--- src/rtl/dot_product_sequencer.sv ---
// dot_product_sequencer: sequences a 16-lane int8 BRAM/MLP dot-product datapath (B load, A streaming, result return)
// Ports:
//   i_clk, i_reset_n             clock, asynchronous active-low reset
//   i_bload_* / o_bload_ready    B-vector load stream, written to BRAM starting at address 0
//   i_cmd_* / o_cmd_ready        dot-product command (number of A blocks minus 1)
//   i_a_* / o_a_ready            A block stream, forwarded gap-free during RUN
//   o_dp_*                       registered datapath drive (B write port, A, first/last framing)
//   i_dp_sum, i_dp_valid         datapath result
//   o_res_* / i_res_ready        result return, held until consumed
//   o_b_words                    number of B words currently loaded
//   o_busy, o_err_len, o_err_underrun, i_err_clr   status and sticky errors
//   o_perf_cycles                RUN+DRAIN cycle count of the last result (macro DOT_SEQ_PERF_EN), else 0
module dot_product_sequencer #(
    parameter int N = 8,
    parameter int M = 16,
    parameter int A = 10,
    parameter int S = 48
) (
    input  logic               i_clk,
    input  logic               i_reset_n,
    input  logic [M/2*N-1:0]   i_bload_data,
    input  logic               i_bload_valid,
    input  logic               i_bload_last,
    output logic               o_bload_ready,
    input  logic               i_cmd_valid,
    input  logic [A-2:0]       i_cmd_nblocks,
    output logic               o_cmd_ready,
    input  logic [M*N-1:0]     i_a_data,
    input  logic               i_a_valid,
    output logic               o_a_ready,
    output logic [M/2*N-1:0]   o_dp_b,
    output logic [A-1:0]       o_dp_b_addr,
    output logic               o_dp_wren,
    output logic [M*N-1:0]     o_dp_a,
    output logic               o_dp_first,
    output logic               o_dp_last,
    input  logic [S-1:0]       i_dp_sum,
    input  logic               i_dp_valid,
    output logic [S-1:0]       o_res_sum,
    output logic               o_res_valid,
    input  logic               i_res_ready,
    output logic [A:0]         o_b_words,
    output logic               o_busy,
    output logic               o_err_len,
    output logic               o_err_underrun,
    input  logic               i_err_clr,
    output logic [15:0]        o_perf_cycles
);
    typedef enum logic [2:0] {IDLE, LOAD, RUN, DRAIN, HOLD} state_t;
    state_t       state;
    logic [A-1:0] count;
    logic [A-2:0] remaining;
    logic         started, flushed, skip, discard;
    logic         bload_fire, cmd_fire, len_bad, set_len, set_under;
    logic [A-1:0] waddr;
    logic [A:0]   len_need;
    // Readies are forced low while reset is held so every output reads 0 in reset.
    assign o_bload_ready = i_reset_n && (state == IDLE || state == LOAD);
    assign o_cmd_ready   = i_reset_n && state == IDLE && !i_bload_valid;
    // The first RUN cycle after reset is a flush cycle that does not take A data.
    assign o_a_ready     = i_reset_n && state == RUN && flushed;
    assign o_busy        = state != IDLE || o_res_valid;
    assign bload_fire    = i_bload_valid && o_bload_ready;
    assign cmd_fire      = i_cmd_valid && o_cmd_ready;
    assign waddr         = state == IDLE ? '0 : count;
    assign len_need      = {({1'b0, i_cmd_nblocks} + A'(1)), 1'b0};
    assign len_bad       = len_need > o_b_words;
    assign set_len       = cmd_fire && len_bad;
    assign set_under     = state == RUN && flushed && started && !i_a_valid;
    always_ff @(posedge i_clk or negedge i_reset_n) begin
        if (!i_reset_n) begin
            state          <= IDLE;
            count          <= '0;
            remaining      <= '0;
            started        <= 1'b0;
            flushed        <= 1'b0;
            skip           <= 1'b0;
            discard        <= 1'b0;
            o_dp_b         <= '0;
            o_dp_b_addr    <= '0;
            o_dp_wren      <= 1'b0;
            o_dp_a         <= '0;
            o_dp_first     <= 1'b0;
            o_dp_last      <= 1'b0;
            o_res_sum      <= '0;
            o_res_valid    <= 1'b0;
            o_b_words      <= '0;
            o_err_len      <= 1'b0;
            o_err_underrun <= 1'b0;
        end else begin
            o_dp_wren      <= 1'b0;
            o_dp_first     <= 1'b0;
            o_dp_last      <= 1'b0;
            o_dp_a         <= '0;
            o_err_len      <= set_len | (o_err_len & ~i_err_clr);
            o_err_underrun <= set_under | (o_err_underrun & ~i_err_clr);
            // The flush cycle's datapath result is the only one that must be ignored.
            if (i_dp_valid && skip)
                skip <= 1'b0;
            case (state)
                IDLE, LOAD: begin
                    if (bload_fire) begin
                        o_dp_wren   <= 1'b1;
                        o_dp_b_addr <= waddr;
                        o_dp_b      <= i_bload_data;
                        count       <= waddr + A'(1);
                        if (state == IDLE)
                            o_b_words <= '0;
                        if (i_bload_last || &waddr) begin
                            o_b_words <= {1'b0, waddr} + (A+1)'(1);
                            state     <= IDLE;
                        end else begin
                            state <= LOAD;
                        end
                    end else if (cmd_fire && !len_bad) begin
                        remaining <= i_cmd_nblocks;
                        started   <= 1'b0;
                        discard   <= 1'b0;
                        state     <= RUN;
                    end
                end
                RUN: begin
                    if (!flushed) begin
                        o_dp_last <= 1'b1;
                        flushed   <= 1'b1;
                        skip      <= 1'b1;
                    end else if (i_a_valid) begin
                        o_dp_a     <= i_a_data;
                        o_dp_first <= !started;
                        o_dp_last  <= remaining == '0;
                        started    <= 1'b1;
                        remaining  <= remaining - (A-1)'(1);
                        if (remaining == '0)
                            state <= DRAIN;
                    end else if (started) begin
                        // A gap mid-stream: close the frame so the datapath address rewinds.
                        o_dp_last <= 1'b1;
                        discard   <= 1'b1;
                        state     <= DRAIN;
                    end
                end
                DRAIN: begin
                    if (i_dp_valid && !skip) begin
                        if (discard) begin
                            state <= IDLE;
                        end else begin
                            o_res_sum   <= i_dp_sum;
                            o_res_valid <= 1'b1;
                            state       <= HOLD;
                        end
                    end
                end
                HOLD: begin
                    if (i_res_ready) begin
                        o_res_valid <= 1'b0;
                        state       <= IDLE;
                    end
                end
                default: state <= IDLE;
            endcase
        end
    end
`ifdef DOT_SEQ_PERF_EN
    logic [15:0] perf_cnt;
    always_ff @(posedge i_clk or negedge i_reset_n) begin
        if (!i_reset_n) begin
            perf_cnt      <= '0;
            o_perf_cycles <= '0;
        end else begin
            if (cmd_fire)
                perf_cnt <= '0;
            else if ((state == RUN || state == DRAIN) && perf_cnt != 16'hffff)
                perf_cnt <= perf_cnt + 16'd1;
            if (state == DRAIN && i_dp_valid && !skip && !discard)
                o_perf_cycles <= perf_cnt;
        end
    end
`else
    assign o_perf_cycles = '0;
`endif
endmodule

--- config.mk ---
export PLATFORM = asap7
export DESIGN_NAME = dot_product_sequencer
export DESIGN_NICKNAME = d
export VERILOG_FILES = /design/src/rtl/dot_product_sequencer.sv
export SDC_FILE = /design/constraint.sdc
export NUM_CORES = 1
export LEC_CHECK = 0
export BUFFER_PORTS_ARGS = -buffer_cell BUFx3_ASAP7_75t_R
export CAP_MARGIN = 20
export CORE_MARGIN = 3
export CORE_UTILIZATION = 48
export CORNER = WC
export DETAILED_ROUTE_END_ITERATION = 10
export GPL_TIMING_DRIVEN = 0
export MAX_ROUTING_LAYER = M5
export PLACE_DENSITY = 0.79
export SYNTH_ARGS = -nofsm -noshare
export SYNTH_HDL_FRONTEND = slang
export SYNTH_SLANG_ARGS = --single-unit
--- constraint.sdc ---
# times in ps, capacitances in fF
create_clock -name i_clk -period 815 [get_ports i_clk]
set_clock_uncertainty 20 [all_clocks]
set_input_delay 81.5 -clock i_clk [delete_from_list [all_inputs] [get_ports i_clk]]
set_output_delay 81.5 -clock i_clk [all_outputs]
set_load 0.5 [all_outputs]
==> Word level (Yosys, flattened, before mapping) <==
Index checks and enable logic that the tools add are counted.
{ "totals": {"register_bits": 293, "in_bits": 258, "out_inout_bits": 287, "wordCells": 129} }
{ "op_classes": {"addsub": 4, "magnitude_cmp": 1, "n_eq_ne": 16, "mux": 47, "bitwise": 6, "reduce_logical": 37} }
{ "ops": {"columns": ["operator", "count"], "rows": [
  ["$mux 128", 3],
  ["$mux 9", 4],
  ["$mux 3", 9],
  ["$mux 1", 23],
  ["$mux 11", 2],
  ["$ne 2x2->1 const B", 9],
  ["$pmux 9 s2", 1],
  ["$logic_and 1x1->1", 14],
  ["$pmux 3 s4", 1],
  ["$reduce_and 6->1", 2],
  ["$add 10x1->11 const B", 1],
  ["$gt 11x11->1", 1],
  ["$add 10x1->10 const B", 1],
  ["$add 9x1->10 const B", 1],
  ["$mux 10", 1],
  ["$reduce_and 10->1", 1],
  ["$logic_not 9->1", 1],
  ["$sub 9x1->9 const B", 1],
  ["$eq 3x2->1 const B", 2],
  ["$ne 3x3->1 const B", 2],
  ["$pmux 1 s2", 3],
  ["$reduce_and 3->1", 2],
  ["$reduce_bool 2->1", 3],
  ["$logic_not 1->1", 5],
  ["other kinds (13)", 18]
]} }

==> Depth between registers and ports, before layout <==
Gate-level depths: netlist of the first run.
{ "depth": {"ltp_word": 8, "depth_mapped": 13, "depth_no_buf": 9} }

==> Worst setup path after synthesis of the first run <==
Ideal clock, no wire load.
{ "synth_path": {"path_type": "input-to-reg", "from": "input i_cmd_nblocks[4]", "to": "register remaining[7]", "setup_time_ps": 10.6, "arrival_ps": 613.9, "required_ps": 784.4, "path_slack_ps": 170.5, "path_stages": 12, "path_buffers": 3, "cell_sequence": "BUFx2 -> AND5x1 -> NAND2x1 -> XNOR2x2 -> AO221x2 -> AOI211x1 -> OR3x1 -> OA211x2 -> BUFx12f -> OR3x1 -> OA211x2 -> BUFx6f"} }
{ "synth_via": {"elab_chain_len": 6} }
{ "synth_rtl": {"columns": ["item", "line_no", "source"], "rows": [
  ["start, declared", "26", "input logic [A-2:0] i_cmd_nblocks,"],
  ["$add 9x1->10", "66", "assign len_need = {({1'b0, i_cmd_nblocks} + A'(1)), 1'b0};"],
  ["$gt 11x11->1", "67", "assign len_bad = len_need > o_b_words;"],
  ["$logic_not 1->1", "115", "end else if (cmd_fire && !len_bad) begin"],
  ["$logic_and 1x1->1", "115", null],
  ["$ne 2x2->1 (no line)", null, null],
  ["$reduce_and 5->1 (no line)", null, null],
  ["end signal, assigned", "116", "remaining <= i_cmd_nblocks;"],
  ["end signal, assigned", "132", "remaining <= remaining - (A-1)'(1);"],
  ["end, declared", "52", "logic [A-2:0] remaining;"]
]} }
No other way between the ends.
A chain may end at the register's enable or synchronous reset.

==> Worst setup path after layout of the first run <==
{ "layout_path": {"from": "register state[0]", "to": "register o_b_words[9]"} }
{ "layout_via": {"elab_chain_len": 6, "elab_cells_between_ends": 13, "classes_between": "add/sub: 1; eq/ne: 1; mux: 2; reduce/logical: 9"} }
{ "layout_rtl": {"columns": ["item", "line_no", "source"], "rows": [
  ["start, declared", "50", "state_t state;"],
  ["start signal, assigned", "72", "state <= IDLE;"],
  ["start signal, assigned", "111", "state <= IDLE;"],
  ["start signal, assigned", "113", "state <= LOAD;"],
  ["branches (longest 6 deep; another with $add 10x1->11)", null, null],
  ["end signal, assigned", "110", "o_b_words <= {1'b0, waddr} + (A+1)'(1);"],
  ["end, declared", "42", "output logic [A:0] o_b_words,"]
]} }
Several ways; the timed one is not identified.

==> impl_metrics.tcl, run 1 <==
set metrics [dict create \
    wl_per_cell_microns 2.88 \
    cp-end-kind "register" \
    ys_seq_elements 293 \
    syn_area_sq_um 189 \
    fillCellCount 1352 \
    worstMarginPinSlew_ps 243 \
    grt_usage_pct 17.3 \
    grt_max_degree 104 \
    intPower_w 0.000864 \
    final.period_utilization_pct 85.9 \
    p_seq_share_pct 34.4 \
    fin_ws_ps 115 \
    grt_pass1_wl_microns 10900 \
    yosys.area.top_type "DFFASRHQNx1" \
    dieArea_sq_um 667 \
    clk_latency_ps 145 \
    crit_path_top_delay_cell "DFFASRHQNx1" \
    top_layer "M5" \
    cts_tree "done" \
    port_buffers 525 \
    post-place-ws_ps 123 \
    detail_route.first_pass.iterations 4 \
    p_leak_nw 3890 \
    wl_m4_microns 1640 \
    worst_path_largest_cell_delay_ps 80 \
    switching_share_pct 32.6 \
    dp.final_hpwl_microns 5190 \
    cts.path.max_buffers 3 \
    drc_errors 0 \
    relSlewSlack_pct 23.9 \
    rsz0062_at_grt "false" \
    max_clock_freq_mhz 1430 \
    worstPathMaxFanout 10 \
    seq_area_frac_synth_pct 58.9 \
    p_sw_w 0.000420 \
    drtAntennaViolNets 0 \
    core_area_sq_um 384 \
    period_needed_ps 700 \
    crit_top_cell "BUFx2" \
    startpoint_type "register" \
    holdBufCountCts 468 \
    overflow 0 \
    syn_to_final_growth_pct 63.9 \
    drv_slew 0 \
    htreeDepth 2 \
    routed_via_density 6.61 \
    synth_cell_type_count 38 \
    rows 72 \
    wl_microns 8520 \
    cts_sinks 293 \
    pwr-share-comb_pct 42.9 \
    tns_ps 0 \
    grt_pass1_vias 16835 \
    outcome "completed" \
    antenna_cells 0 \
    routedLengthm2_microns 2310 \
    yosysTopAreaCellShare_pct 58.9 \
    drive_above_1_share_pct 56.1 \
    start_util_pct 49.1 \
    finalNetCount 3052 \
    yosysWarningCount 1 \
    die-width_microns 25.8 \
    required_ps 908 \
    postSynthAreaPerCell_sq_um 0.146 \
    vias 19582 \
    first_iter_violations 501 \
    drv_cap 0 \
    power.share.clock_pct 22.7 \
    wl_m3_microns 4080 \
    total_power_w 0.00129 \
    final_util_pct 80.4 \
    cts_setup_buffers 0 \
    power-per-cell-area_nw_per_um2 4170 \
    cp_cell_sequence "BUFx2, AND3x1, BUFx2, OR3x1, OR2x2, OR3x1, NOR2x1, OR2x2, BUFx2, OAI21x1, AO32x1, BUFx2" \
    min_path_type "input port to register" \
    setup_viol 0 \
    worstSetupPathType "register to register" \
    syn_inst 1288 \
    ir_drop_uv 1630 \
    arrival_ps 793 \
    num_io_pins 545 \
    cts-buffers-inserted 37 \
    hold_viol 0 \
    die_h_microns 25.8 \
    place_congestion 0.665 \
    clk_pin_slew_ps 22 \
    cts_resized 0 \
    ctsRootBufferMaster "BUFx4" \
    synth.area.top_cells "DFFASRHQNx1 (59%), AND2x2 (9.0%), INVx1 (6.8%)" \
]
-- kinds of logic (layout without fill, tap and decap cells) --
group | after synthesis | after routing | synth area share, %
xor+xnor | 14 | 14 | 1.19
buf+inv | 396 | 1619 | 11.0
flops | 293 | 293 | 58.9
other cells | 2 | 309 | 0.0464
simple gates | 364 | 364 | 17.2
compound gates | 219 | 219 | 11.6
-- layout make-up --
class	instances	area (sq um)	area share [%]
flip-flops and latches	293	111	35.9
multi-input cells	597	56.6	18.3
inverters	295	12.9	4.18
clock inverters	1	0.0729	0.0236
clock buffers	62	9.32	3.01
well taps	144	4.20	1.36
plain buffers	101	7.90	2.56
repair buffers	1160	93.5	30.2
tie cells	309	13.5	4.37
-- cells in the final DEF (no fill, tap or decap), drive strengths merged, types with 15 or more instances in the layout --
cell,netlist,routed
AND2,194,194
OA211,16,16
BUF,101,1323
TIELO,1,16
AO21,137,137
NOR2,16,16
AND3,84,84
OAI21,15,15
TIEHI,1,293
INV,295,296
DFFASRHQN,293,293
OR3,27,27
-- critical path: cells and delay by family (launching register included) --
kind                   cells  cell delay (ps)
AO/OA/AOI/OAI              2              114
flip-flops                 1               80
buffers and inverters      4              175
AND/OR/NAND/NOR            6              274
-- synth_stat cells --
library cell / number
BUFx2: 92
AOI211x1: 2
OAI21x1: 15
NOR2x1: 15
AO21x1: 137
NOR3x1: 2
AO221x1: 2
BUFx3: 4
AND4x2: 2
AO22x1: 2
OA22x2: 3
BUFx12f: 1
BUFx6f: 4
AND3x1: 83
NAND2x1: 14
AO221x2: 1
AOI22x1: 1
AND3x4: 1
AOI21x1: 9
XOR2x2: 4
AND4x1: 6
OR2x2: 10
OR5x1: 1
OA211x2: 16
XNOR2x2: 10
OR3x1: 27
TIELOx1: 1
OA21x2: 14
NOR2x2: 1
OR4x1: 4
INVx1: 295
AO32x1: 13
OA33x2: 1
TIEHIx1: 1
AND5x1: 4
DFFASRHQNx1: 293
OAI22x1: 3
AND2x2: 194
-- metal layers --
metal	GRT usage [%]	vias to the layer above
M1	-	6624
M2	25.5	10139
M5	4.19	0
M3	26.6	2377
M7	-	-
M6	-	0
M4	9.05	442
-- metrics by stage --
step | cell area [sq um] | hold WS (ps) | cells
CTS | 297 | -41.4 | 2798
finish | 309 | 11.7 | 2962
floorplan | 202 | 33.3 | 1595
global route | 309 | 1.43 | 2962
global placement | 252 | 62.3 | 2264
detailed placement | 254 | 55.6 | 2267
-- registers in the layout, indices dropped and copies added, names as in the netlist, 3 cells and up --
register,flops
o_res_sum,48
o_dp_b_addr,10
state,3
o_dp_b,64
remaining,9
o_dp_a,128
count,10
o_b_words,11
-- final timing paths --
kind | depth (start not counted) | end | slack, ps | startpoint
max reg2reg | 12 | o_b_words[9] | 115 | state[0]
min reg2reg | 1 | discard | 65 | discard
max | 12 | o_b_words[9] | 115 | state[0]
max in group asynchronous | 7 | o_dp_a[64] | 468 | i_reset_n
min | 5 | state[2] | 12 | i_res_ready
min in group asynchronous | 5 | o_dp_b_addr[1] | 33 | i_reset_n
-- power by group through the flow --
stage	Combinational, W	Clock (W)	Sequential [W]
finish	0.000553	0.000292	0.000444
global route	0.000575	0.000303	0.000447
CTS	0.000522	0.000284	0.000438
detailed placement	0.000477	0	0.000444
global placement	0.000470	0	0.000443
floorplan	0.000264	0	0.000437
(Power assumes the default switching activity.)
==> run 2: changes to the inputs <==
--- a/config.mk
+++ b/config.mk
@@ -11,7 +11,6 @@
 export CORE_UTILIZATION = 48
 export CORNER = WC
 export DETAILED_ROUTE_END_ITERATION = 10
-export GPL_TIMING_DRIVEN = 0
 export MAX_ROUTING_LAYER = M5
 export PLACE_DENSITY = 0.79
 export SYNTH_ARGS = -nofsm -noshare
==> run 2 against run 1 <==
Critical endpoint is now remaining[7]. Global-route usage is 0.93 points lower. Non-clock buffer count is 81 lower. Critical path depth is 3 lower. Die area stayed put. Sequential share of layout area is 0.98 points higher. Count of clock-buffer cells in the layout is 4 lower. Setup slack better by 71 ps. Sequential power hardly changed.
==> impl_metrics.tcl, run 2 (synthesized netlist as in run 1, its figures left out) <==
set metrics [dict create \
    rows 72 \
    largest_register "o_dp_a" \
    reg2regPathDepth 9 \
    dieArea_sq_um 667 \
    overflow 0 \
    grt_pass1_vias 16164 \
    startpoint_type "register" \
    cts_sinks 293 \
    clk_latency_ps 144 \
    worstSetupPathType "register to register" \
    layout_common_cells "BUFx2 (659), BUFx3 (530), INVx1 (293), DFFASRHQNx1 (293), TIEHIx1 (293)" \
    die_h_microns 25.8 \
    grt_max_degree 84 \
    num_io_pins 545 \
    required_ps 905 \
    dp.cells 2178 \
    place_congestion 0.628 \
    relSlewSlack_pct 15.1 \
    hold_viol 0 \
    cp-startpoint "o_b_words[4]" \
    port_buffers 528 \
    wl_microns 8220 \
    vias 19265 \
    stdcell_count 2878 \
    routed_via_density 6.69 \
    p_leak_nw 3690 \
    drive_above_1_share_pct 54.8 \
    layout_commonest_cell "BUFx2" \
    grt_usage_pct 16.4 \
    drc_errors 0 \
    setup_viol 0 \
    syn_to_final_growth_pct 59.6 \
    reg_top3 "o_dp_a: 128 flops, o_dp_b: 64 flops, o_res_sum: 48 flops" \
    max_clock_freq_mhz 1590 \
    r2r_setup_slack_ps 186 \
    cp-end-kind "register" \
    cts-buffers-inserted 37 \
    drv_cap 0 \
    rsz0062_at_grt "false" \
    tns_ps 0 \
    ctsRootBufferMaster "BUFx4" \
    arrival_ps 719 \
    worstMarginPinSlew_ps 272 \
    worstPathMaxFanout 15 \
    antenna_cells 0 \
    cts.path.max_buffers 3 \
    finalNetCount 2971 \
    power-per-cell-area_nw_per_um2 4120 \
    drtAntennaViolNets 0 \
    period_needed_ps 629 \
    fin_area_sq_um 301 \
    die-width_microns 25.8 \
    first_iter_violations 485 \
    cts_setup_buffers 0 \
    wl_per_cell_microns 2.86 \
    place_area_sq_um 246 \
    clk_pin_slew_ps 23 \
    timing.rr.start "o_b_words[4]" \
    htreeDepth 2 \
    largest_reg_flops 128 \
    min_path_type "input port to asynchronous set/reset pin" \
    dp.final_hpwl_microns 4820 \
    detail_route.first_pass.iterations 4 \
    start_util_pct 49.1 \
    ir_drop_uv 1590 \
    outcome "completed" \
    core_area_sq_um 384 \
    final.period_utilization_pct 77.1 \
    drv_slew 0 \
    cts_tree "done" \
    grt_pass1_wl_microns 10400 \
]
[run 2: cell count changes in the layout (fill, tap and decap cells not counted), moves of 3 or more]
cell	before	now
BUFx6f	4	0
BUFx5	0	5
BUFx24	3	0
BUFx8	43	37
BUFx2	736	659
[run 2: repair_timing]
item / CTS / global route
hold buffers: 449 / 191
endpoints found under the setup margin: 0 / 0
hold endpoints to repair: 321 / 102
[run 2: final timing paths]
kind                           endpoint
max in group asynchronous   o_dp_a[120]
min                            count[3]
max                        remaining[7]
max reg2reg                remaining[7]
min in group i_clk           o_dp_b[20]
min reg2reg                     discard
[run 2: power breakdown]
part	internal, W	leakage [nW]	switching, W
registers	0.000396	594	0.0000501
logic	0.000285	2950	0.000235
clock network	0.000144	149	0.000124
total	0.000826	3690	0.000409
[run 2: final cells by class]
class / instances / area (sq um)
fill: 1371 / 83.4
sequential: 293 / 111
timing repair buffer: 1180 / 94.2
tie: 309 / 13.5
multi-input combinational: 597 / 56.6
tap: 144 / 4.20
clock buffer: 58 / 8.18
inverter: 295 / 12.9
clock inverter: 2 / 0.146
[run 2: metal layers]
layer | global-route usage, % | wire length, microns
M2 | 24.9 | 2240
M3 | 23.4 | 3850
M4 | 9.12 | 1620
M5 | 4.99 | 506
M6 | - | 0
M7 | - | 0
[run 2: per-stage QoR]
step / util (%) / hold WS, ps / setup WS (ps) / total power [W]
5_1_grt: 78.3 / 3.72 / 166 / 0.00128
3_5_place_dp: 64.0 / 63.4 / 151 / 0.000895
2_1_floorplan: - / 33.3 / 171 / 0.000702
6_report: 78.3 / 13.1 / 186 / 0.00124
4_1_cts: 74.7 / -41.5 / 188 / 0.00119
3_3_place_gp: 64.0 / 62.3 / 161 / 0.000889
[run 2: worst max-delay path, cell delays in order, from the launching register on]
cell	delay [ps]
DFFASRHQNx1	118
XOR2x2	66
AND4x1	45
AO221x1	36
AO21x1	33
AOI211x1	24
OR3x1	55
OA211x2	91
NOR2x2	49
OA211x2	56
==> run 3: changes to the inputs <==
==> constraint.sdc (replaced) <==
# times in ps, capacitances in fF
create_clock -name i_clk -period 630 [get_ports i_clk]
set_clock_uncertainty 20 [all_clocks]
set_input_delay 63 -clock i_clk [delete_from_list [all_inputs] [get_ports i_clk]]
set_output_delay 63 -clock i_clk [all_outputs]
set_load 0.5 [all_outputs]
==> run 3 against run 2 <==
Setup slack worse by 170 ps. Critical endpoint is now o_b_words[8]. Cell count increased by 8.1%. Combinational power up 37%. Flip-flop and latch count stayed put. Critical path depth stayed put. Final area grew 6.1%.
==> impl_metrics.tcl, run 3 (synthesized netlist as in run 1, its figures left out) <==
set metrics [dict create \
    tns_ps 0 \
    finalNetCount 3202 \
    final.period_utilization_pct 96.6 \
    total_power_w 0.00168 \
    rows 72 \
    p_leak_nw 4070 \
    ctsRootBufferMaster "BUFx4" \
    clk_pin_slew_ps 26 \
    outcome "completed" \
    cp-end-kind "register" \
    critPathTopFamily "simple AND/OR/NAND/NOR gates" \
    largest_reg_flops 128 \
    routed_via_density 6.81 \
    ir_drop_uv 2510 \
    fin_ws_ps 21.3 \
    place_congestion 0.643 \
    die-width_microns 25.8 \
    required_ps 745 \
    dieArea_sq_um 667 \
    arrival_ps 724 \
    hold_viol 0 \
    worstSetupPathType "register to register" \
    wl_m3_microns 4420 \
    power-per-cell-area_nw_per_um2 5270 \
    cts_setup_buffers 0 \
    start_util_pct 49.1 \
    detail_route.first_pass.iterations 4 \
    first_iter_violations 635 \
    startpoint_type "register" \
    relSlewSlack_pct 17.7 \
    wl_m4_microns 1840 \
    reg_top3 "o_dp_a: 128 flops, o_dp_b: 64 flops, o_res_sum: 48 flops" \
    switching_share_pct 33.2 \
    vias 21178 \
    worstPathMaxFanout 10 \
    power.share.clock_pct 22.9 \
    timing.rr.start "count[2]" \
    port_buffers 528 \
    core_area_sq_um 384 \
    drv_slew 0 \
    holdWs_ps 8.67 \
    drv_cap 0 \
    cts.path.max_buffers 3 \
    antenna_cells 0 \
    htreeDepth 2 \
    intPower_w 0.00112 \
    layout_commonest_cell "BUFx2" \
    crit_path_top_delay_cell "DFFASRHQNx1" \
    routedLengthm2_microns 2430 \
    grt_pass1_vias 16375 \
    min_path_type "input port to register" \
    wl_per_cell_microns 2.96 \
    max_clock_freq_mhz 1640 \
    layout_common_cells "BUFx2 (878), BUFx3 (531), INVx1 (293), DFFASRHQNx1 (293), TIEHIx1 (293)" \
    dp.final_hpwl_microns 4820 \
    syn_to_final_growth_pct 69.2 \
    drive_above_1_share_pct 58.4 \
    die_h_microns 25.8 \
    period_needed_ps 609 \
    cts-buffers-inserted 37 \
    grt_usage_pct 16.6 \
    clk_latency_ps 144 \
    rsz0062_at_grt "false" \
    post-place-ws_ps 13.0 \
    pwr-share-comb_pct 42.7 \
    cp_cell_sequence "OR3x1, OR3x1, OR2x2, OR3x1, NOR2x1, OR2x2, OAI21x1, AO32x1, BUFx2" \
    cts_sinks 293 \
    worstMarginPinSlew_ps 263 \
    largest_register "o_dp_a" \
    overflow 0 \
    worst_path_largest_cell_delay_ps 117 \
    wl_microns 9210 \
    cp-startpoint "count[2]" \
    cts_tree "done" \
    cp_num_buf_inv 1 \
    num_io_pins 545 \
    p_sw_w 0.000560 \
    setup_viol 0 \
    drc_errors 0 \
    crit_top_cell "OR3x1" \
    drtAntennaViolNets 0 \
    p_seq_share_pct 34.4 \
    hold_path.startpoint "i_a_data[76]" \
    grt_max_degree 97 \
    grt_pass1_wl_microns 10500 \
]
[run 3: worst paths after layout]
| path | to | cells past startpoint | slack [ps] |
|---|---|---|---|
| setup reg to reg | o_b_words[8] | 9 | 21 |
| hold / removal | o_dp_a[76] | 5 | 9 |
| setup / recovery | o_b_words[8] | 9 | 21 |
| max in group asynchronous | o_dp_a[82] | 7 | 273 |
| min in group asynchronous | o_dp_b[7] | 6 | 29 |
| hold reg to reg | o_dp_b_addr[2] | 1 | 65 |
[run 3: worst reg2reg max path, delay by kind of cell, from the launching register on]
kind,cells,stage delay [ps]
DFF,1,117
buffers and inverters,1,30
and+or+nand+nor,6,326
AOI/OAI and AO/OA,2,108
[run 3: stage by stage]
step / area, sq um / utilization (%) / std cells
4_1_cts: 289 / 75.3 / 2705
5_1_grt: 319 / 83.1 / 3111
3_5_place_dp: 247 / 64.3 / 2190
6_report: 319 / 83.1 / 3111
2_1_floorplan: 202 / - / 1595
3_3_place_gp: 247 / 64.3 / 2190
[run 3: cell type report]
| class | count | area [sq um] |
|---|---|---|
| clock inverter | 1 | 0.0729 |
| clock buffer | 61 | 9.45 |
| timing repair buffer | 1411 | 111 |
| multi-input combinational | 597 | 56.6 |
| tap | 144 | 4.20 |
| inverter | 295 | 12.9 |
| fill | 1155 | 65.1 |
| tie | 309 | 13.5 |
| sequential | 293 | 111 |
[run 3: what timing repair did]
item,in CTS,in global routing
endpoints found under the setup margin,0,1
hold buffers,453,406
hold endpoints to repair,312,226
[run 3: power groups by stage]
stage                     registers (W)  clock network (W)  logic, W
after floorplan                0.000565                  0  0.000342
after global placement         0.000569                  0  0.000585
after detailed placement       0.000572                  0  0.000589
after CTS                      0.000565           0.000371  0.000647
after global routing           0.000581           0.000396  0.000746
final                          0.000578           0.000385  0.000719
[run 3: routing by layer]
metal,vias up,part of all wire (%),global-route usage [%]
M1,6923,-,-
M2,10924,26,24.6
M3,2866,48,24.5
M4,465,20,9.67
M5,0,5.7,4.17
M6,0,0,-
M7,-,0,-
